$ cat config.mk
export PLATFORM = asap7
export DESIGN_NAME = alu_arbiter_flat
export DESIGN_NICKNAME = d
export VERILOG_FILES = /design/src/rtl/alu_arbiter_if.sv /design/src/rtl/alu_arbiter.sv /design/src/flat_wrapper.sv
export SDC_FILE = /design/constraint.sdc
export NUM_CORES = 1
export LEC_CHECK = 0
export ABC_AREA = 1
export BUFFER_PORTS_ARGS = -buffer_cell BUFx2_ASAP7_75t_R
export CAP_MARGIN = 10
export CORE_AREA = 1 1 11.5 11.7
export CORNER = BC
export DETAILED_ROUTE_END_ITERATION = 16
export DIE_AREA = 0 0 12.5 12.7
export PLACE_DENSITY = 0.75
export RECOVER_POWER = 25
export SKIP_CTS_REPAIR_TIMING = 1
export SLEW_MARGIN = 10
export SYNTH_ARGS = -nofsm -noshare
export SYNTH_HDL_FRONTEND = slang
export SYNTH_SLANG_ARGS = --single-unit
$ cat constraint.sdc
# times in ps, capacitances in fF
create_clock -name clk -period 190 [get_ports clk]
set_input_delay 19 -clock clk [delete_from_list [all_inputs] [get_ports clk]]
set_output_delay 19 -clock clk [all_outputs]
set_load 1 [all_outputs]
$ cat src/rtl/alu_arbiter_if.sv
// alu_arbiter_if
//   Request/response bundle between two requesters and the ALU arbiter.
//   master : requester side (drives reqN_valid/oc/a/b and rspN_ready)
//   slave  : arbiter side   (drives reqN_ready, rspN_valid, rsp_data, rsp_err)
//   Signals:
//     reqN_valid/ready  request handshake for port N (N = 0, 1)
//     reqN_oc/a/b       opcode and operands for port N
//     rspN_valid/ready  response handshake for port N
//     rsp_data/rsp_err  shared result and divide-by-zero flag
interface alu_arbiter_if #(
  parameter int DATA_WIDTH = 16
);
  logic                  req0_valid;
  logic                  req0_ready;
  logic [2:0]            req0_oc;
  logic [DATA_WIDTH-1:0] req0_a;
  logic [DATA_WIDTH-1:0] req0_b;
  logic                  req1_valid;
  logic                  req1_ready;
  logic [2:0]            req1_oc;
  logic [DATA_WIDTH-1:0] req1_a;
  logic [DATA_WIDTH-1:0] req1_b;
  logic                  rsp0_valid;
  logic                  rsp0_ready;
  logic                  rsp1_valid;
  logic                  rsp1_ready;
  logic [DATA_WIDTH-1:0] rsp_data;
  logic                  rsp_err;

  modport master (
    output req0_valid, req0_oc, req0_a, req0_b,
    output req1_valid, req1_oc, req1_a, req1_b,
    output rsp0_ready, rsp1_ready,
    input  req0_ready, req1_ready, rsp0_valid, rsp1_valid, rsp_data, rsp_err
  );

  modport slave (
    input  req0_valid, req0_oc, req0_a, req0_b,
    input  req1_valid, req1_oc, req1_a, req1_b,
    input  rsp0_ready, rsp1_ready,
    output req0_ready, req1_ready, rsp0_valid, rsp1_valid, rsp_data, rsp_err
  );
endinterface

$ cat src/rtl/alu_arbiter.sv
// alu_arbiter
//   Shares one external combinational ALU between two requesters. Round-robin
//   arbitration in IDLE, one EXEC cycle driving the ALU from latched operands,
//   then the registered result is offered to the granted port in RESP until it
//   is consumed.
//   Ports:
//     clk, rst_n         clock (rising edge), asynchronous active-low reset
//     bus                request/response bundle (slave side)
//     alu_oc/alu_a/alu_b operands to the external ALU (from operand registers)
//     alu_f              result from the external ALU
module alu_arbiter #(
  parameter int DATA_WIDTH = 16
) (
  input  logic                  clk,
  input  logic                  rst_n,
  alu_arbiter_if.slave          bus,
  output logic [2:0]            alu_oc,
  output logic [DATA_WIDTH-1:0] alu_a,
  output logic [DATA_WIDTH-1:0] alu_b,
  input  logic [DATA_WIDTH-1:0] alu_f
);

  localparam logic [2:0] OC_DIV = 3'd3;

  typedef enum logic [1:0] {
    IDLE = 2'd0,
    EXEC = 2'd1,
    RESP = 2'd2
  } state_t;

  state_t                state_reg;
  state_t                state_next;
  logic                  ptr_reg;        // port favoured when both request
  logic                  gnt_reg;        // port owning the in-flight op
  logic [2:0]            oc_reg;
  logic [DATA_WIDTH-1:0] a_reg;
  logic [DATA_WIDTH-1:0] b_reg;
  logic [DATA_WIDTH-1:0] rsp_data_reg;
  logic                  rsp_err_reg;

  logic any_valid;
  logic grant;
  logic accept;
  logic rsp_ready_sel;
  logic div_zero;

  assign any_valid = bus.req0_valid | bus.req1_valid;
  // Pointer only matters under contention; otherwise the lone requester wins.
  assign grant     = (bus.req0_valid & bus.req1_valid) ? ptr_reg : bus.req1_valid;
  assign accept    = (state_reg == IDLE) & any_valid;
  // Ready from the port that does not own the response is ignored.
  assign rsp_ready_sel = gnt_reg ? bus.rsp1_ready : bus.rsp0_ready;
  assign div_zero  = (oc_reg == OC_DIV) && (b_reg == '0);

  // State register
  always_ff @(posedge clk or negedge rst_n) begin
    if (!rst_n) begin
      state_reg <= IDLE;
    end else begin
      state_reg <= state_next;
    end
  end

  // Next-state logic
  always_comb begin
    state_next = state_reg;
    case (state_reg)
      IDLE:    if (any_valid) state_next = EXEC;
      EXEC:    state_next = RESP;
      RESP:    if (rsp_ready_sel) state_next = IDLE;
      default: state_next = IDLE;
    endcase
  end

  // Handshake outputs; ready is also held low while reset is asserted.
  always_comb begin
    bus.req0_ready = rst_n & accept & ~grant;
    bus.req1_ready = rst_n & accept & grant;
    bus.rsp0_valid = (state_reg == RESP) & ~gnt_reg;
    bus.rsp1_valid = (state_reg == RESP) & gnt_reg;
  end

  // Operand capture, grant bookkeeping and round-robin pointer
  always_ff @(posedge clk or negedge rst_n) begin
    if (!rst_n) begin
      ptr_reg <= 1'b0;
      gnt_reg <= 1'b0;
      oc_reg  <= '0;
      a_reg   <= '0;
      b_reg   <= '0;
    end else begin
      if (accept) begin
        gnt_reg <= grant;
        oc_reg  <= grant ? bus.req1_oc : bus.req0_oc;
        a_reg   <= grant ? bus.req1_a  : bus.req0_a;
        b_reg   <= grant ? bus.req1_b  : bus.req0_b;
      end
      if ((state_reg == RESP) && rsp_ready_sel) begin
        ptr_reg <= ~gnt_reg;
      end
    end
  end

  // Result capture at the end of EXEC; held stable through RESP.
  always_ff @(posedge clk or negedge rst_n) begin
    if (!rst_n) begin
      rsp_data_reg <= '0;
      rsp_err_reg  <= 1'b0;
    end else if (state_reg == EXEC) begin
      // A zero divisor always reports data 0, whatever the ALU drives.
      rsp_data_reg <= div_zero ? '0 : alu_f;
      rsp_err_reg  <= div_zero;
    end
  end

  assign bus.rsp_data = rsp_data_reg;
  assign bus.rsp_err  = rsp_err_reg;
  assign alu_oc       = oc_reg;
  assign alu_a        = a_reg;
  assign alu_b        = b_reg;

endmodule

$ cat src/flat_wrapper.sv
// flat-port wrapper written by rule: the top's interface ports become plain ports
module alu_arbiter_flat 
#(
  parameter int DATA_WIDTH = 16
)
  (clk, rst_n, alu_oc, alu_a, alu_b, alu_f, bus_req0_valid, bus_req0_oc, bus_req0_a, bus_req0_b, bus_req1_valid, bus_req1_oc, bus_req1_a, bus_req1_b, bus_rsp0_ready, bus_rsp1_ready, bus_req0_ready, bus_req1_ready, bus_rsp0_valid, bus_rsp1_valid, bus_rsp_data, bus_rsp_err);
  alu_arbiter_if #(.DATA_WIDTH(DATA_WIDTH)) bus_i ();
  input  logic clk;
  input  logic rst_n;
  output logic [2:0] alu_oc;
  output logic [DATA_WIDTH-1:0] alu_a;
  output logic [DATA_WIDTH-1:0] alu_b;
  input  logic [DATA_WIDTH-1:0] alu_f;
  input wire logic [$bits(bus_i.req0_valid)-1:0] bus_req0_valid;
  input wire logic [$bits(bus_i.req0_oc)-1:0] bus_req0_oc;
  input wire logic [$bits(bus_i.req0_a)-1:0] bus_req0_a;
  input wire logic [$bits(bus_i.req0_b)-1:0] bus_req0_b;
  input wire logic [$bits(bus_i.req1_valid)-1:0] bus_req1_valid;
  input wire logic [$bits(bus_i.req1_oc)-1:0] bus_req1_oc;
  input wire logic [$bits(bus_i.req1_a)-1:0] bus_req1_a;
  input wire logic [$bits(bus_i.req1_b)-1:0] bus_req1_b;
  input wire logic [$bits(bus_i.rsp0_ready)-1:0] bus_rsp0_ready;
  input wire logic [$bits(bus_i.rsp1_ready)-1:0] bus_rsp1_ready;
  output wire logic [$bits(bus_i.req0_ready)-1:0] bus_req0_ready;
  output wire logic [$bits(bus_i.req1_ready)-1:0] bus_req1_ready;
  output wire logic [$bits(bus_i.rsp0_valid)-1:0] bus_rsp0_valid;
  output wire logic [$bits(bus_i.rsp1_valid)-1:0] bus_rsp1_valid;
  output wire logic [$bits(bus_i.rsp_data)-1:0] bus_rsp_data;
  output wire logic [$bits(bus_i.rsp_err)-1:0] bus_rsp_err;
  assign bus_i.req0_valid = bus_req0_valid;
  assign bus_i.req0_oc = bus_req0_oc;
  assign bus_i.req0_a = bus_req0_a;
  assign bus_i.req0_b = bus_req0_b;
  assign bus_i.req1_valid = bus_req1_valid;
  assign bus_i.req1_oc = bus_req1_oc;
  assign bus_i.req1_a = bus_req1_a;
  assign bus_i.req1_b = bus_req1_b;
  assign bus_i.rsp0_ready = bus_rsp0_ready;
  assign bus_i.rsp1_ready = bus_rsp1_ready;
  assign bus_req0_ready = bus_i.req0_ready;
  assign bus_req1_ready = bus_i.req1_ready;
  assign bus_rsp0_valid = bus_i.rsp0_valid;
  assign bus_rsp1_valid = bus_i.rsp1_valid;
  assign bus_rsp_data = bus_i.rsp_data;
  assign bus_rsp_err = bus_i.rsp_err;
  alu_arbiter #(.DATA_WIDTH(DATA_WIDTH)) u_core (.clk(clk), .rst_n(rst_n), .bus(bus_i), .alu_oc(alu_oc), .alu_a(alu_a), .alu_b(alu_b), .alu_f(alu_f));
endmodule
$ cat asap7_excerpts/config.mk
# Excerpt of asap7/config.mk
# A value set with ?= is a default, which the design's own settings replace.
export DONT_USE_CELLS          = *x1p*_ASAP7* *xp*_ASAP7*
export DONT_USE_CELLS          += SDF* ICG*
export IO_PLACER_H             ?= M4
export IO_PLACER_V             ?= M5
export MIN_ROUTING_LAYER       ?= M2
export MIN_CLK_ROUTING_LAYER   ?= M4
export MAX_ROUTING_LAYER       ?= M7
$ cat asap7_excerpts/tech.lef
# Excerpt of asap7/lef/asap7_tech_1x_201209.lef
LAYER M1
  TYPE ROUTING ;
  DIRECTION VERTICAL ;
  PITCH 0.036 ;
  WIDTH 0.018 ;
END M1
LAYER M2
  TYPE ROUTING ;
  DIRECTION HORIZONTAL ;
  WIDTH 0.018 ;
  PITCH 0.045 0.036 ;
END M2
LAYER M3
  TYPE ROUTING ;
  DIRECTION VERTICAL ;
  PITCH 0.036 ;
  WIDTH 0.018 ;
END M3
LAYER M4
  TYPE ROUTING ;
  DIRECTION HORIZONTAL ;
  PITCH 0.048 ;
  WIDTH 0.024 ;
END M4
LAYER M5
  TYPE ROUTING ;
  DIRECTION VERTICAL ;
  PITCH 0.048 ;
  WIDTH 0.024 ;
END M5
LAYER M6
  TYPE ROUTING ;
  DIRECTION HORIZONTAL ;
  PITCH 0.064 ;
  WIDTH 0.032 ;
END M6
LAYER M7
  TYPE ROUTING ;
  DIRECTION VERTICAL ;
  PITCH 0.064 ;
  WIDTH 0.032 ;
  TYPE ROUTING ;
  DIRECTION VERTICAL ;
END M7
# Excerpt of asap7/lef/asap7sc7p5t_28_R_1x_220121a.lef
SITE asap7sc7p5t
  CLASS CORE ;
  SIZE 0.054 BY 0.270 ;
END asap7sc7p5t
$ cat asap7_excerpts/setRC.tcl
# Excerpt of asap7/setRC.tcl
# Resistance in kohm and capacitance in fF, per um of wire. Final timing uses extracted values instead.
set_layer_rc -layer M2 -resistance 4.62311E-02 -capacitance 1.84542E-01
set_layer_rc -layer M3 -resistance 3.63251E-02 -capacitance 1.53955E-01
set_layer_rc -layer M4 -resistance 2.03083E-02 -capacitance 1.89434E-01
set_layer_rc -layer M5 -resistance 1.93005E-02 -capacitance 1.71593E-01
set_layer_rc -layer M6 -resistance 1.18619E-02 -capacitance 1.76146E-01
set_layer_rc -layer M7 -resistance 1.25311E-02 -capacitance 1.47030E-01
set_wire_rc -signal -resistance 3.23151E-02 -capacitance 1.73323E-01
set_wire_rc -clock -resistance 5.13971E-02 -capacitance 1.44549E-01
$ cat asap7_excerpts/cells.lib
/* Excerpt of the cell library that the flow read, with its values unchanged. It holds, for a
   selection of cell families, the type with the most instances after synthesis of run 1. It also
   covers part of the worst setup path after layout of run 1. Some of that path's arcs have their
   delay table, with only the index points near the path's slews and loads. All files have the units
   and conditions of the first. Other cells, attributes and tables are omitted. */
/* asap7/lib/NLDM/asap7sc7p5t_AO_RVT_FF_nldm_211120.lib.gz */
library (asap7sc7p5t_AO_RVT_FF_nldm_211120) {
  delay_model : table_lookup;
  capacitive_load_unit (1,ff);
  leakage_power_unit : "1pW";
  time_unit : "1ps";
  voltage_unit : "1V";
  input_threshold_pct_fall : 50;
  input_threshold_pct_rise : 50;
  nom_temperature : 0;
  nom_voltage : 0.77;
  output_threshold_pct_fall : 50;
  output_threshold_pct_rise : 50;
  slew_lower_threshold_pct_fall : 10;
  slew_lower_threshold_pct_rise : 10;
  slew_upper_threshold_pct_fall : 90;
  slew_upper_threshold_pct_rise : 90;
  operating_conditions (PVT_0P77V_0C) {
    process : 1;
    temperature : 0;
    voltage : 0.77;
  }
  lu_table_template (delay_template_7x7_x1) {
    variable_1 : input_net_transition;
    variable_2 : total_output_net_capacitance;
  }
  cell (AO21x1_ASAP7_75t_R) {
    area : 0.08748;
    leakage_power () {
      value : 82.0151;
    }
    pin (Y) {
      direction : output;
      function : "(A1 * A2) + (B)";
    }
    pin (A1) {
      direction : input;
      capacitance : 0.620008;
      rise_capacitance : 0.620008;
      fall_capacitance : 0.611597;
    }
    pin (A2) {
      direction : input;
      capacitance : 0.634173;
      rise_capacitance : 0.634173;
      fall_capacitance : 0.634001;
    }
    pin (B) {
      direction : input;
      capacitance : 0.634463;
      rise_capacitance : 0.626818;
      fall_capacitance : 0.634463;
    }
  }
  cell (AO21x2_ASAP7_75t_R) {
    area : 0.10206;
    pin (Y) {
      direction : output;
      function : "(A1 * A2) + (B)";
      timing () {
        related_pin : "A2";
        timing_sense : positive_unate;
        timing_type : combinational;
        cell_rise (delay_template_7x7_x1) {
          index_1 ("10, 20");
          index_2 ("1.44, 2.88, 5.76");
          values ( \
            "16.5757, 19.0694, 23.4483", \
            "19.1779, 21.6981, 26.057" \
          );
        }
      }
    }
    pin (A1) {
      direction : input;
      capacitance : 0.619635;
      rise_capacitance : 0.619635;
      fall_capacitance : 0.612907;
    }
    pin (A2) {
      direction : input;
      capacitance : 0.635558;
      rise_capacitance : 0.635482;
      fall_capacitance : 0.635558;
    }
    pin (B) {
      direction : input;
      capacitance : 0.635811;
      rise_capacitance : 0.628616;
      fall_capacitance : 0.635811;
    }
  }
}
/* asap7/lib/NLDM/asap7sc7p5t_INVBUF_RVT_FF_nldm_220122.lib.gz */
library (asap7sc7p5t_INVBUF_RVT_FF_nldm_211120) {
  lu_table_template (delay_template_7x7_x1) {
    variable_1 : input_net_transition;
    variable_2 : total_output_net_capacitance;
  }
  cell (BUFx12f_ASAP7_75t_R) {
    area : 0.26244;
    pin (Y) {
      direction : output;
      function : "A";
      timing () {
        related_pin : "A";
        timing_sense : positive_unate;
        timing_type : combinational;
        cell_rise (delay_template_7x7_x1) {
          index_1 ("10, 20");
          index_2 ("23.04, 46.08");
          values ( \
            "18.3575, 24.2125", \
            "20.8807, 26.7487" \
          );
        }
      }
    }
    pin (A) {
      direction : input;
      capacitance : 2.60175;
      rise_capacitance : 2.60175;
      fall_capacitance : 2.59691;
    }
  }
  cell (INVx1_ASAP7_75t_R) {
    area : 0.04374;
    leakage_power () {
      value : 32.6162;
    }
    pin (Y) {
      direction : output;
      function : "!A";
    }
    pin (A) {
      direction : input;
      capacitance : 0.683716;
      rise_capacitance : 0.683678;
      fall_capacitance : 0.683716;
    }
  }
}
/* asap7/lib/NLDM/asap7sc7p5t_OA_RVT_FF_nldm_211120.lib.gz */
library (asap7sc7p5t_OA_RVT_FF_nldm_211120) {
  cell (OAI21x1_ASAP7_75t_R) {
    area : 0.11664;
    leakage_power () {
      value : 91.5746;
    }
    pin (Y) {
      direction : output;
      function : "(!A1 * !A2) + (!B)";
    }
    pin (A1) {
      direction : input;
      capacitance : 1.23921;
      rise_capacitance : 1.23921;
      fall_capacitance : 1.22492;
    }
    pin (A2) {
      direction : input;
      capacitance : 1.07892;
      rise_capacitance : 1.07761;
      fall_capacitance : 1.07892;
    }
    pin (B) {
      direction : input;
      capacitance : 1.37889;
      rise_capacitance : 1.37827;
      fall_capacitance : 1.37889;
    }
  }
}
/* asap7/lib/NLDM/asap7sc7p5t_SIMPLE_RVT_FF_nldm_211120.lib.gz */
library (asap7sc7p5t_SIMPLE_RVT_FF_nldm_250407) {
  lu_table_template (delay_template_7x7) {
    variable_1 : input_net_transition;
    variable_2 : total_output_net_capacitance;
  }
  cell (AND3x1_ASAP7_75t_R) {
    area : 0.08748;
    pin (Y) {
      direction : output;
      function : "(A * B * C)";
      timing () {
        related_pin : "C";
        timing_sense : positive_unate;
        timing_type : combinational;
        cell_rise (delay_template_7x7) {
          index_1 ("20, 40");
          index_2 ("0.72, 1.44, 2.88");
          values ( \
            "19.0026, 21.6116, 26.0782", \
            "20.7297, 23.4116, 27.9541" \
          );
        }
      }
    }
    pin (A) {
      direction : input;
      capacitance : 0.653322;
      rise_capacitance : 0.652422;
      fall_capacitance : 0.653322;
    }
    pin (B) {
      direction : input;
      capacitance : 0.612447;
      rise_capacitance : 0.612447;
      fall_capacitance : 0.601276;
    }
    pin (C) {
      direction : input;
      capacitance : 0.645417;
      rise_capacitance : 0.645417;
      fall_capacitance : 0.633478;
    }
  }
  cell (NAND2x1_ASAP7_75t_R) {
    area : 0.08748;
    cell_leakage_power : 73.0228;
    leakage_power () {
      value : 73.0228;
    }
    pin (Y) {
      direction : output;
      function : "(!A) + (!B)";
    }
    pin (A) {
      direction : input;
      capacitance : 1.07898;
      rise_capacitance : 1.07898;
      fall_capacitance : 1.04531;
    }
    pin (B) {
      direction : input;
      capacitance : 1.08055;
      rise_capacitance : 1.07894;
      fall_capacitance : 1.08055;
    }
  }
}
/* asap7/lib/NLDM/asap7sc7p5t_SEQ_RVT_FF_nldm_220123.lib */
library (asap7sc7p5t_SEQ_RVT_FF_nldm_220123) {
  lu_table_template (delay_template_7x7) {
    variable_1 : input_net_transition;
    variable_2 : total_output_net_capacitance;
  }
  cell (DFFASRHQNx1_ASAP7_75t_R) {
    area : 0.37908;
    leakage_power () {
      value : 190.671;
    }
    pin (QN) {
      direction : output;
      function : "IQN";
      timing () {
        related_pin : "CLK";
        timing_sense : non_unate;
        timing_type : rising_edge;
        cell_rise (delay_template_7x7) {
          index_1 ("10, 20, 40");
          index_2 ("1.44, 2.88, 5.76");
          values ( \
            "42.001, 47.8334, 57.5094", \
            "44.7092, 50.5411, 60.2201", \
            "48.6359, 54.4694, 64.1477" \
          );
        }
      }
    }
    pin (CLK) {
      direction : input;
      capacitance : 0.503152;
      rise_capacitance : 0.503152;
      fall_capacitance : 0.502958;
    }
    pin (D) {
      direction : input;
      capacitance : 0.623429;
      rise_capacitance : 0.623429;
      fall_capacitance : 0.620511;
    }
    pin (RESETN) {
      direction : input;
      capacitance : 0.802909;
      rise_capacitance : 0.802909;
      fall_capacitance : 0.800303;
    }
    pin (SETN) {
      direction : input;
      capacitance : 1.16446;
      rise_capacitance : 1.16211;
      fall_capacitance : 1.16446;
    }
    ff (IQN,IQNN) {
      clear : "!SETN";
      clocked_on : "CLK";
      next_state : "!D";
      preset : "!RESETN";
    }
  }
}
# Yosys cells after proc, flatten, opt, wreduce, memory -nomap -nowiden
# Index checks and enable logic that the tools add are counted.
dict set report classes {
  eq_ne 5
  n_mux 9
  n_bitwise 10
  reduce_logical 5
}
# op count
set op_table {}
lappend op_table {{$mux W16} 3}
lappend op_table {{$logic_not A16 Y1} 1}
lappend op_table {{$and A1 B1 Y1} 7}
lappend op_table {{$pmux W2 S3} 1}
lappend op_table {{$mux W2} 2}
lappend op_table {{$ne A2 B1 Y1 const B} 2}
lappend op_table {{$eq A3 B2 Y1 const B} 1}
lappend op_table {{$mux W3} 1}
lappend op_table {{$eq A2 B1 Y1 const B} 1}
lappend op_table {{$eq A2 B2 Y1 const B} 1}
lappend op_table {{$logic_and A1 B1 Y1} 2}
lappend op_table {{$logic_not A2 Y1} 1}
lappend op_table {{$mux W1} 2}
lappend op_table {{$not A1 Y1} 2}
lappend op_table {{$reduce_and A2 Y1} 1}
lappend op_table {{$or A1 B1 Y1} 1}
dict set report word_totals {
  reg_bits 56
  word_cells 37
}

# Longest topological paths before layout
# Gate-level depths: netlist of run 1.
dict set report depth {
  ltp_word 4
  mapped_depth 7
  mapped_depth_nobuf 6
}

# Worst setup path after synthesis of run 1
# OpenSTA, ideal clock, no wires.
dict set report synth_path {
  path_kind {register to register}
  startpoint {reg u_core.state_reg[0]}
  endpoint {reg u_core.a_reg[0] (netlist: u_core.alu_a[0])}
  t_arrival_ps 144.2
  required_time_ps 174.9
  setup_slack_ps 30.7
  path_stages_with_launch 7
  cell_sequence {DFFASRHQNx1 > NAND2x2 > AO21x1 > BUFx6f > BUFx6f > AO21x1 > OAI21x1}
}
dict set report synth_via {
  elab_chain_len 2
}
# item line
set synth_rtl {}
lappend synth_rtl {{from (decl)} alu_arbiter.sv:31} ;# state_t state_reg;
lappend synth_rtl {{from (signal assigned)} alu_arbiter.sv:60} ;# state_reg <= state_next;
lappend synth_rtl {{$logic_not A2 Y1} alu_arbiter.sv:50} ;# assign accept = (state_reg == IDLE) & any_valid;
lappend synth_rtl {{$and A1 B1 Y1} alu_arbiter.sv:50}
lappend synth_rtl {{to (signal assigned)} alu_arbiter.sv:95} ;# a_reg <= grant ? bus.req1_a : bus.req0_a;
lappend synth_rtl {{to (decl)} alu_arbiter.sv:36} ;# logic [DATA_WIDTH-1:0] a_reg;
# No other way between the ends.
# A chain may end at the register's enable or synchronous reset.

# Worst setup path after layout of run 1
dict set report layout_path {
  startpoint {reg u_core.ptr_reg}
  endpoint {out bus_req0_ready}
}
dict set report layout_via {
  elab_chain_len 3
}
# item line
set layout_rtl {}
lappend layout_rtl {{from (decl)} alu_arbiter.sv:33} ;# logic ptr_reg;
lappend layout_rtl {{from (signal assigned)} alu_arbiter.sv:99} ;# ptr_reg <= ~gnt_reg;
lappend layout_rtl {{$mux W1} alu_arbiter.sv:49} ;# assign grant = (bus.req0_valid & bus.req1_valid) ? ptr_reg : bus.req1_valid;
lappend layout_rtl {{$not A1 Y1} alu_arbiter.sv:77} ;# bus.req0_ready = rst_n & accept & ~grant;
lappend layout_rtl {{$and A1 B1 Y1} alu_arbiter.sv:77}
lappend layout_rtl {{to (decl)} flat_wrapper.sv:24} ;# output wire logic [$bits(bus_i.req0_ready)-1:0] bus_req0_ready;
# No other way between the ends.

# Use of the excerpt's cells after synthesis of run 1
# cell count area_um2
set synth_cells_by_type {}
lappend synth_cells_by_type {INVx1 93 4.068}
lappend synth_cells_by_type {NAND2x1 63 5.511}
lappend synth_cells_by_type {DFFASRHQNx1 56 21.228}
lappend synth_cells_by_type {AO21x1 55 4.811}
lappend synth_cells_by_type {OAI21x1 53 6.182}
lappend synth_cells_by_type {AND3x1 3 0.262}
lappend synth_cells_by_type {BUFx12f 1 0.262}
lappend synth_cells_by_type {{other types (15)} 76 7.334}
lappend synth_cells_by_type {{all cells} 400 49.659}

# Slew, load and delay along the final worst setup path of run 1
# With extracted wires. A load is pins plus wire; the timer also models wire resistance, so a delay can differ from the table's value at that load.
dict set report layout_launch {
  path_kind {register to output}
  launch_clock_arrival_ps 42.0
}
# cell arc edge_in_out wire_delay_in_ps input_slew_ps fanout load_cap_fF arc_delay_ps
set layout_path_arcs {}
lappend layout_path_arcs {DFFASRHQNx1 {CLK -> QN} {rise -> rise} 0.0 34.6 2 1.59 48.1}
lappend layout_path_arcs {AO21x2 {A2 -> Y} {rise -> rise} 0.1 19.4 3 5.02 24.4}
lappend layout_path_arcs {BUFx12f {A -> Y} {rise -> rise} 0.8 20.0 29 28.49 19.2}
lappend layout_path_arcs {AND3x1 {C -> Y} {rise -> rise} 3.6 24.4 1 0.75 19.5}
lappend layout_path_arcs {BUFx3 {A -> Y} {rise -> rise} 0.1 9.3 1 1.20 12.6}
dict set report layout_capture {
  t_arrival_ps 170.5
  required_time_ps 171.0
  setup_slack_ps 0.5
}

==> results by stage, run 1 <==
Route:
- The pre-antenna-repair detailed-routing pass consisted of 4 iterations.
- The post-route DRC violation count is 0.
- The vias per cell is 5.53.
- The detailed-route wire length is 1.22 mm.
- Once detail routing completed, the nets flagged for antenna violations numbered 0.
- The per-cell routed wire length is 1.49 um.
- Detailed routing inserted a total of 4,515 vias.
- After the first detailed-routing iteration, the DRC count stood at 71.

Run status:
- The checks that failed: negative hold slack.
- The flow ran to the end, but the final reports show violations.

Synth:
- The fraction of the mapped netlist area in compound gates is 0.226.
- The cell with the most instances after synthesis is INVx1.
- In the post-synthesis netlist, the biggest area contributors are DFFASRHQNx1 43%, OAI21x1 12%, NAND2x1 11%, AO21x1 9.7%, INVx1 8.2%.
- Averaged over all synthesized cells, the footprint is 0.124 sq um.
- The number of different library cells in the post-synthesis netlist is 22.
- Of the total synthesized cell area, the portion taken by XOR and XNOR cells is 0.
- The fraction of synthesis flops using an asynchronous set or reset pin is 1.00.
- The portion of the post-synthesis area used by sequential elements is 0.427.
- Sorting the synthesized cells by how often they occur yields 93 x INVx1, 63 x NAND2x1, 56 x DFFASRHQNx1, 55 x AO21x1, 53 x OAI21x1.
- The post-synthesis cell type with the largest combined area is DFFASRHQNx1.
- The number of cells produced by synthesis is 400.
- The simple-gate share of the synthesized area is 0.215.
- After synthesis the cells add up to 49.7 sq um.
- The register bit count reported by yosys is 56.
- The number of warnings printed during yosys synthesis is 1.
- The share of synthesized area in the top cell type comes to 0.427.
- The adder and majority cell fraction of the synthesized area is 0.
- By area, the combinational part of the netlist is dominated by compound AO/OA/AOI/OAI gates.
- The most common flop cell mapped by yosys is DFFASRHQNx1.

Critical path:
- For the worst setup path, the data required time is 171 ps.
- Measured in cells, the most critical reg-to-reg path has a length of 7.
- The number of buffers and inverters on the critical path is 2.
- The capture instance of the worst register-to-register path is u_core.alu_a[13].
- Data arrives at the worst endpoint at 171 ps.
- For this run, the slowest stage of the critical path takes 48 ps.
- The setup slack on the worst flop-to-flop path is 3 ps.
- The slowest stage of the critical path is the DFFASRHQNx1 cell.
- STA classifies the critical path startpoint as a flip-flop.
- The type of destination of the critical path is an output pin.
- Traced cell by cell, the critical path runs through AO21x2, BUFx12f, AND3x1, BUFx3.
- Counting buffers and inverters, the worst setup path is 4 cells deep.
- The kind of critical path is flip-flop to output pin.
- In this run the worst path has a maximum fanout of 29.
- On the critical path the largest part of the delay comes from flip-flops.
- The reg-to-reg critical path startpoint is u_core.state_reg[1].

Power and ir drop:
- Of the total power, combinational logic draws 0.596.
- The internal portion of the total power is 1600 uW.
- The analysis attributes to net switching a power of 1160 uW.
- The sequential power share is 0.330.
- The worst supply voltage drop on vdd is 0.0134 V.
- The part of the total power dissipated in the clock network is 0.074.
- For this design the static power due to leakage is 0.0345 uW.
- Of the total power, the share spent switching nets is 0.419.
- The ratio of total power to cell area is 36,800 mW/mm^2.

Layout:
- For this run, the post-layout net count is 830.
- The cell area after layout is 74.9 sq um.
- The final cell count without fillers is 817.
- Fill cells in the final layout number 558.
- The growth of design area from synthesis to finish is 50.9%.
- 0 antenna diodes ended up in the layout.
- The share of cells above drive strength 1 is 0.430.

Worst hold path:
- The path category of the worst min-delay check is input pin to flip-flop.
- The endpoint of the worst hold-timing path is u_core.alu_b[6].
- The start point of the worst hold path is bus_req0_b[6].
- The worst hold path depth is 4.

Floorplanning:
- The initial core utilization is 0.452.
- The die covers 159 sq um.
- For this design the top-level I/O count stands at 148.
- The initialized floorplan defines 39 standard-cell rows.
- The area of the core region is 110 sq um.
- From left edge to right edge, the die measures 12.5 um.
- The floorplan die height is 12.7 um.

Placement:
- The placed instance area is 63.7 sq um.
- The half-perimeter wire length of the detailed placement result is 851 um.
- After detailed placement, the design holds a cell count of 669.
- Buffers placed on the I/O ports in this run total 147.
- The routability congestion estimate from global placement is 0.536.

CTS:
- The H-tree was split into 2 levels.
- The number of buffers created by CTS is 5.
- The root cell of the clock tree is BUFx2.
- The clock passes through at most 2 buffers.
- The clock insertion delay at the later pin of the skew report is 43 ps.
- After clock tree synthesis, the clock-pin slew on the worst setup and hold paths is 35 ps.
- The clock sink total is 56.
- TritonCTS built the clock tree.

GRT:
- The number of global-route vias before repair was 3,792.
- The wire length of the first global-routing pass is 1.68 mm.
- The sum of overflow across all layers after global routing is 0.
- The pin count of the biggest net entering global routing is 43.
- The combined global-route utilization of all metal layers is 0.0808.

STA:
- The total setup violations reported at the end of the flow is 0.
- The final count of pins violating max slew is 0.
- The period utilization is 0.998.
- Counting I/O delays and the setup requirement, the final critical path takes 190 ps.
- The count of endpoints failing hold in the final timing report is 8.
- The upper clock frequency limit is 5280 MHz.
- At the pin with the least slew margin, the transition time is 121 ps.
- Measured against its own limit, the worst slew margin works out to 0.621.
- Setup repair after global routing could not meet its margin everywhere.
- Across the routed clock network, the largest skew measured is 4.72 ps.
- The worst hold slack across all endpoints is -3.87 ps.

Job:
- Max-cap violations in this run came to 0.
-- worst max-delay path by stage --
stage	start	to
CTS	u_core.ptr_reg	bus_req0_ready
global route	u_core.ptr_reg	bus_req0_ready
global placement	u_core.ptr_reg	bus_req0_ready
finish	u_core.ptr_reg	bus_req0_ready
floorplan	u_core.state_reg[0]	u_core.alu_a[0]
detailed placement	u_core.ptr_reg	bus_req0_ready
-- layout make-up --
class,count,area (sq um),area share
sequential,56,21.2,0.283
clock buffer,8,0.685,0.00915
inverter,94,4.16,0.0555
multi-input combinational,228,22.0,0.293
timing repair buffer,297,22.1,0.296
tie,56,2.45,0.0327
tap,78,2.27,0.0304
-- power groups by stage --
stage | logic, uW | registers (uW) | clock network [uW]
finish | 1640 | 911 | 205
detailed placement | 1500 | 929 | 0
global placement | 1480 | 924 | 0
floorplan | 1190 | 914 | 0
global route | 1730 | 924 | 220
CTS | 1510 | 913 | 208
-- logic make-up after synthesis --
family,after synthesis
buf+inv,115
compound gates,110
other cells,1
flops,56
simple gates,118
-- per-stage QoR --
step           TNS, ps  utilization  hold slack, ps  setup WS [ps]  power (uW)
2_1_floorplan        0            -            2.10           30.7        2100
3_3_place_gp         0        0.581            29.6           31.1        2410
3_5_place_dp         0        0.581            30.1           28.8        2430
4_1_cts          -23.6        0.587           -20.1          -23.6        2630
5_1_grt          -10.4        0.683           -6.30          -5.35        2870
6_report             0        0.683           -3.87          0.457        2760
-- worst min-delay path, delay by kind of cell --
kind | cells | cell delay (ps)
AO/OA/AOI/OAI | 2 | 20
buffers and inverters | 2 | 15
-- routing by layer --
metal	wire length (um)	global-route usage	vias up	part of all wire
M1	-	-	1821	-
M2	402	0.178	2328	0.33
M3	600	0.150	285	0.49
M4	146	0.0441	81	0.12
M5	68	0.0296	0	0.056
M6	0	0	0	0
M7	0	0	-	0
-- cell usage in the layout, fill, tap and decap left out, drive strengths merged --
cell type,synthesis,final
AND3,3,3
INV,94,94
AOI21,1,1
TIEHI,1,56
NAND2,64,64
AND2,4,4
AO21,55,55
DFFASRHQN,56,56
BUF,21,305
NAND3,1,1
NOR3,1,1
AND4,1,1
OAI21,53,53
NOR2,44,44
OA211,1,1
Power figures use the tool's default switching activity.
==> run 2, diff against run 1 <==
--- a/config.mk
+++ b/config.mk
@@ -8,11 +8,13 @@
 export ABC_AREA = 1
 export BUFFER_PORTS_ARGS = -buffer_cell BUFx2_ASAP7_75t_R
 export CAP_MARGIN = 10
-export CORE_AREA = 1 1 11.5 11.7
+export CELL_PAD_IN_SITES_DETAIL_PLACEMENT = 0
+export CELL_PAD_IN_SITES_GLOBAL_PLACEMENT = 2
+export CORE_AREA = 1 1 14 14.2
 export CORNER = BC
 export DETAILED_ROUTE_END_ITERATION = 16
-export DIE_AREA = 0 0 12.5 12.7
-export PLACE_DENSITY = 0.75
+export DIE_AREA = 0 0 15 15.2
+export PLACE_DENSITY_LB_ADDON = 0.1
 export RECOVER_POWER = 25
 export SKIP_CTS_REPAIR_TIMING = 1
 export SLEW_MARGIN = 10
==> run 2 against run 1 <==
Against the previous run: the flow finishes with violations (negative hold slack, negative setup slack); die area is 44% higher; fmax decreased by 3.5%; largest cell class unchanged; sequential power about the same; global-route usage shrank 1.8 points; clock-buffer cell count shrank 3; via count decreased by 2.5%.
==> results by stage, run 2 (synthesis gave the netlist of run 1 again) <==
Run status:
- Result of the run: complete, but fails checks (unchanged).
- Failing checks: negative hold slack, negative setup slack (was negative hold slack).

STA:
- The clock tree skew after final layout was 4.95 ps (was 4.72 ps).
- The worst-margin pin slew was 108 ps (was 121 ps).
- The period utilization is 1.03 (was 0.998).
- The count of endpoints failing hold in the final timing report is 4 (was 8).
- Setup repair after global routing missed its margin: true (unchanged).
- The post-layout worst setup margin is -6.45 ps (was 0.457 ps).
- The final critical delay including setup and external delays is 196 ps (was 190 ps).
- The worst hold slack across all endpoints is -6.20 ps (was -3.87 ps).
- The upper clock frequency limit is 5090 MHz (was 5280 MHz).
- The final count of pins violating max slew is 0 (unchanged).
- The remaining max-slew budget at the tightest pin is 0.662 (was 0.621).
- The total setup violations reported at the end of the flow came to 2 (was 0).

Critical path:
- The critical path buffer and inverter count was 2 (unchanged).
- The number of cell instances on the worst register-to-register path is 6 (was 7).
- Cell chain of the critical path: AO21x2, BUFx3, NOR2x1, AND2x2, BUFx3 (was AO21x2, BUFx12f, AND3x1, BUFx3).
- The setup slack on the worst flop-to-flop path is 4 ps (was 3 ps).
- The critical path data arrival time is 177 ps (was 171 ps).
- The required time at the worst-slack endpoint came to 171 ps (about the same).
- The critical path's largest stage delay came to 50 ps (was 48 ps).
- The peak fanout along the critical path is 4 (was 29).
- The most numerous cell on the critical path is BUFx3.
- The cell count along the critical path came to 5 (was 4).
- The launching element type of the critical path was a flip-flop (unchanged).
- The largest delay contributor family on the critical path is flip-flops (unchanged).
- The type of destination of the critical path is an output pin (unchanged).
- The kind of critical path is flip-flop to output pin (unchanged).
- The slowest stage cell on the critical path is DFFASRHQNx1 (unchanged).

Route:
- The vias per cell is 5.23 (was 5.53).
- The total iterations of the first detailed-routing run came to 4 (unchanged).
- The via count is 4,401 (was 4,515).
- The iteration-0 DRC count of the detailed router is 45 (was 71).
- The residual antenna-violating net count after detailed routing was 0 (unchanged).
- The post-route DRC violation count is 0 (unchanged).
- The per-cell routed wire length is 1.46 um (was 1.49 um).
- The detailed-route wire length is 1.23 mm (was 1.22 mm).

Placement:
- The number of cells after detailed placement is 688 (was 669).
- The half-perimeter wire length of the detailed placement result came to 932 um (was 851 um).
- The routability congestion estimate from global placement is 0.556 (was 0.536).
- The number of port buffers was 147 (unchanged).

Layout:
- The final-layout fill cell count is 1,026 (was 558).
- The final cell count without fillers is 842 (was 817).
- The sequential standard cell area is 21.2 sq um (unchanged).
- The leading cell type in the layout, fill and taps excluded is BUFx2 (unchanged).
- The number of antenna diodes is 0 (unchanged).
- The area of the multi-input gates came to 22.0 sq um (about the same).
- The number of nets in the layout is 837 (was 830).
- The growth of design area from synthesis to finish is 53.3% (was 50.9%).
- Most frequent cells in the layout: 288 x BUFx2, 92 x INVx1, 63 x NAND2x1 (was 290 x BUFx2, 92 x INVx1, 63 x NAND2x1).
- The share of cells above drive strength 1 is 0.436 (was 0.430).

Floorplanning:
- The area of the core region is 168 sq um (was 110 sq um).
- The initial core utilization is 0.296 (was 0.452).
- The boundary pin count is 148 (unchanged).
- The overall die width is 15 um (was 12.5 um).
- The standard-cell row count is 48 (was 39).
- The floorplan die height is 15.2 um (was 12.7 um).
- The die outline area was 228 sq um (was 159 sq um).

Job:
- The max-cap check violation count is 0 (unchanged).

Worst hold path:
- The path category of the worst min-delay check is input pin to flip-flop (unchanged).
- The worst hold path depth came to 4 (unchanged).

GRT:
- The wire length of the first global-routing pass was 1.83 mm (was 1.68 mm).
- The sum of overflow across all layers after global routing came to 0 (unchanged).
- The pin count of the biggest net entering global routing was 34 (was 43).
- The number of global-route vias before repair is 3,808 (was 3,792).
- The combined global-route utilization of all metal layers is 0.0631 (was 0.0808).

CTS:
- The number of buffers created by CTS is 5 (unchanged).
- The clock insertion delay at the later pin of the skew report came to 48 ps (was 43 ps).
- The clock sink total is 56 (unchanged).
- The clock slew at the register clock pins of the worst setup and hold paths is 25 ps (was 35 ps).
- The root cell of the clock tree is BUFx4 (was BUFx2).
- The deepest clock path buffer count came to 2 (unchanged).
- The TritonCTS clock tree is done (unchanged).
- The H-tree level count is 2 (unchanged).

Power and ir drop:
- The worst supply voltage drop on vdd is 0.00724 V (was 0.0134 V).
- The ratio of total power to cell area is 38,300 mW/mm^2 (was 36,800 mW/mm^2).
- The total power is 2910 uW (was 2760 uW).
- The leakage power total is 0.0350 uW (was 0.0345 uW).
==> run 2: worst reg2reg max path: stages (launching register included) <==
cell and delay, ps:
DFFASRHQNx1 50, AO21x2 28, BUFx3 16, BUFx3 25, AO21x1 33, OAI21x1 9
BUFx2 14
==> run 2: path summary, 6_finish.rpt <==
path,from,to
setup / recovery,u_core.ptr_reg,bus_req1_ready
hold / removal,bus_req0_b[9],u_core.alu_b[9]
setup reg to reg,u_core.ptr_reg,u_core.alu_b[6]
hold reg to reg,u_core.bus.rsp_data[7],u_core.bus.rsp_data[7]
max in group asynchronous,rst_n,u_core.alu_b[12]
min in group asynchronous,rst_n,u_core.state_reg[1]
==> run 2: final cells by class <==
class	instances	area share
inverter	94	0.0546
clock inverter	3	0.00364
timing repair buffer	304	0.298
multi-input combinational	228	0.289
clock buffer	5	0.00670
tap	96	0.0368
tie	56	0.0322
sequential	56	0.279
==> run 2: metrics by stage <==
step | utilization | hold WS, ps | worst slack (ps) | TNS [ps] | instance area, sq um
after global placement | 0.383 | 23.5 | 31.2 | 0 | 64.4
final | 0.453 | -6.20 | -6.45 | -10.6 | 76.1
after CTS | 0.388 | -28.4 | -13.0 | -13.0 | 65.2
after global routing | 0.453 | -8.54 | -12.0 | -22.2 | 76.1
after floorplan | - | 2.10 | 30.7 | 0 | 52.1
after detailed placement | 0.383 | 23.7 | 28.4 | 0 | 64.4
==> run 2: where the power goes <==
| part | internal, uW | switching [uW] | leakage [uW] |
|---|---|---|---|
| Clock | 75.4 | 159 | 0.000593 |
| Sequential | 777 | 135 | 0.00648 |
| Combinational | 861 | 907 | 0.0280 |
| Total | 1710 | 1200 | 0.0350 |
==> run 2: layer usage <==
metal / part of all wire / routed length, um / global-route usage
M7: 0 / 0 / 0
M2: 0.39 / 484 / 0.138
M5: 0.055 / 68 / 0.0270
M4: 0.097 / 119 / 0.0342
M6: 0 / 0 / 0
M3: 0.45 / 558 / 0.113
==> run 3, diff against run 2 <==
--- a/config.mk
+++ b/config.mk
@@ -16,6 +16,7 @@
 export DIE_AREA = 0 0 15 15.2
 export PLACE_DENSITY_LB_ADDON = 0.1
 export RECOVER_POWER = 25
+export REMOVE_ABC_BUFFERS = 1
 export SKIP_CTS_REPAIR_TIMING = 1
 export SLEW_MARGIN = 10
 export SYNTH_ARGS = -nofsm -noshare
==> run 3 against run 2 <==
Against the previous run: register-to-register slack is essentially flat; the flow still finishes with violations (negative hold slack, negative setup slack); clock-buffer cell count rose by 3; non-clock buffer count did not move; cell count unchanged; sequential share of layout area hardly changed; worst hold slack gained 1.6 ps; via count decreased by 0.68%; clock skew decreased by 2.3 ps; clock power up 3%; utilization about the same; die area did not move; highest routed layer unchanged; largest power group unchanged; final area about the same.
==> results by stage, run 3 (synthesis gave the netlist of run 1 again) <==
STA:
- The upper clock frequency limit was 5240 MHz (was 5090 MHz).
- The total setup violations reported at the end of the flow is 1 (was 2).
- The remaining max-slew budget at the tightest pin is 0.472 (was 0.662).
- The period utilization is 1.00 (was 1.03).
- The final critical delay including setup and external delays is 191 ps (was 196 ps).
- The count of endpoints failing hold in the final timing report is 5 (was 4).
- The final count of pins violating max slew was 0 (unchanged).
- Setup repair after global routing missed its margin: true (unchanged).
- The worst hold slack across all endpoints is -4.65 ps (was -6.20 ps).
- The post-layout worst setup margin came to -0.871 ps (was -6.45 ps).
- The worst-margin pin slew is 169 ps (was 108 ps).
- The clock tree skew after final layout is 2.61 ps (was 4.95 ps).

CTS:
- The clock insertion delay at the later pin of the skew report is 45 ps (was 48 ps).
- The TritonCTS clock tree is done (unchanged).
- The number of buffers created by CTS is 5 (unchanged).
- The clock slew at the register clock pins of the worst setup and hold paths is 22 ps (was 25 ps).
- The root cell of the clock tree is BUFx4 (unchanged).
- The clock sink total is 56 (unchanged).
- The deepest clock path buffer count came to 2 (unchanged).
- The H-tree level count is 2 (unchanged).

Run status:
- Result of the run: complete, but fails checks (unchanged).
- Failing checks: negative hold slack, negative setup slack (unchanged).

Layout:
- The growth of design area from synthesis to finish is 53.2% (was 53.3%).
- Most frequent cells in the layout: 289 x BUFx2, 91 x INVx1, 63 x NAND2x1 (was 288 x BUFx2, 92 x INVx1, 63 x NAND2x1).
- The number of nets in the layout is 837 (unchanged).
- The final cell count without fillers is 842 (unchanged).
- The leading cell type in the layout, fill and taps excluded is BUFx2 (unchanged).
- The share of cells above drive strength 1 is 0.437 (was 0.436).
- The number of antenna diodes is 0 (unchanged).

Critical path:
- The setup slack on the worst flop-to-flop path was 4 ps (about the same).
- The number of cell instances on the worst register-to-register path was 8 (was 6).
- The critical path data arrival time is 172 ps (was 177 ps).
- The first element of the critical path is u_core.ptr_reg (unchanged).
- The required time at the worst-slack endpoint is 171 ps (about the same).
- The capture instance of the worst register-to-register path is u_core.alu_b[1] (was u_core.alu_b[6]).
- The peak fanout along the critical path was 11 (was 4).
- The launching element type of the critical path is a flip-flop (unchanged).
- The kind of critical path is flip-flop to output pin (unchanged).
- The type of destination of the critical path is an output pin (unchanged).
- The reg-to-reg critical path startpoint was u_core.state_reg[1] (was u_core.ptr_reg).

GRT:
- The wire length of the first global-routing pass is 1.82 mm (was 1.83 mm).
- The combined global-route utilization of all metal layers is 0.0630 (was 0.0631).
- The number of global-route vias before repair was 3,820 (was 3,808).
- The sum of overflow across all layers after global routing is 0 (unchanged).
- The pin count of the biggest net entering global routing is 52 (was 34).

Worst hold path:
- The path category of the worst min-delay check is input pin to flip-flop (unchanged).
- The start point of the worst hold path is bus_req0_a[9] (was bus_req0_b[9]).
- The endpoint of the worst hold-timing path is u_core.alu_a[9] (was u_core.alu_b[9]).
- The worst hold path depth came to 4 (unchanged).

Route:
- The post-route DRC violation count came to 0 (unchanged).
- The per-cell routed wire length is 1.45 um (was 1.46 um).
- The via count is 4,371 (was 4,401).
- The detailed-route wire length is 1.22 mm (was 1.23 mm).
- The iteration-0 DRC count of the detailed router is 70 (was 45).
- The residual antenna-violating net count after detailed routing is 0 (unchanged).
- The vias per cell came to 5.19 (was 5.23).
- The total iterations of the first detailed-routing run came to 3 (was 4).

Floorplanning:
- The floorplan die height is 15.2 um (unchanged).
- The die outline area is 228 sq um (unchanged).
- The overall die width is 15 um (unchanged).
- The standard-cell row count is 48 (unchanged).
- The initial core utilization is 0.296 (unchanged).
- The area of the core region is 168 sq um (unchanged).
- The boundary pin count is 148 (unchanged).

Placement:
- The number of port buffers came to 147 (unchanged).
- The number of cells after detailed placement is 689 (was 688).
- The routability congestion estimate from global placement is 0.540 (was 0.556).
- The half-perimeter wire length of the detailed placement result is 913 um (was 932 um).

Power and ir drop:
- The worst supply voltage drop on vdd was 0.00716 V (was 0.00724 V).
- The ratio of total power to cell area is 36,400 mW/mm^2 (was 38,300 mW/mm^2).
- The leakage power total is 0.0350 uW (about the same).

Job:
- The max-cap check violation count is 0 (unchanged).
-- run 3: cell types whose count changed in the layout (fill, tap and decap cells not counted), sizes merged --
| cell | before | now |
|---|---|---|
| BUF | 309 | 312 |
| INV | 97 | 94 |
-- run 3: worst max-delay path by stage --
stage | end | slack, ps | depth (start not counted)
global placement | u_core.bus.rsp_err | 10 | 5
finish | bus_req0_ready | -0.9 | 4
global route | bus_req0_ready | -8 | 4
floorplan | bus_req0_ready | -144 | 4
CTS | bus_rsp0_valid | -21 | 4
detailed placement | u_core.bus.rsp_err | 5 | 5
-- run 3: critical path: stages (launching register included) --
cell and delay, ps:
DFFASRHQNx1 48, AO21x2 25, BUFx4f 22, AND3x1 19, BUFx3 13
-- run 3: cell type report --
| type | count | area, sq um |
|---|---|---|
| fillers | 972 | 91.9 |
| repair buffers | 304 | 22.6 |
| multi-input cells | 228 | 22.0 |
| flip-flops and latches | 56 | 21.2 |
| inverters | 94 | 4.17 |
| well taps | 96 | 2.80 |
| tie cells | 56 | 2.45 |
| clock buffers | 8 | 0.831 |
-- run 3: metrics by stage --
step / setup WS [ps] / area [sq um] / total power (uW) / TNS, ps / util
final: -0.871 / 76.1 / 2770 / -0.871 / 0.453
after CTS: -20.9 / 65.2 / 2690 / -44.9 / 0.388
after global routing: -7.82 / 76.1 / 2910 / -16.1 / 0.453
after global placement: 9.86 / 64.4 / 2440 / 0 / 0.384
after floorplan: -144 / 49.7 / 2070 / -4985 / -
after detailed placement: 5.47 / 64.4 / 2450 / 0 / 0.384
-- run 3: metal layers --
metal,routed length [um],vias up,track usage
M7,0,-,0
M6,0,0,0
M5,74,0,0.0288
M4,117,83,0.0344
M3,548,224,0.112
M2,481,2229,0.137
M1,-,1835,-
-- run 3: where the power goes --
group | internal (uW) | total (uW) | switching (uW)
sequential | 777 | 911 | 134
clock | 101 | 240 | 140
combinational | 746 | 1620 | 874
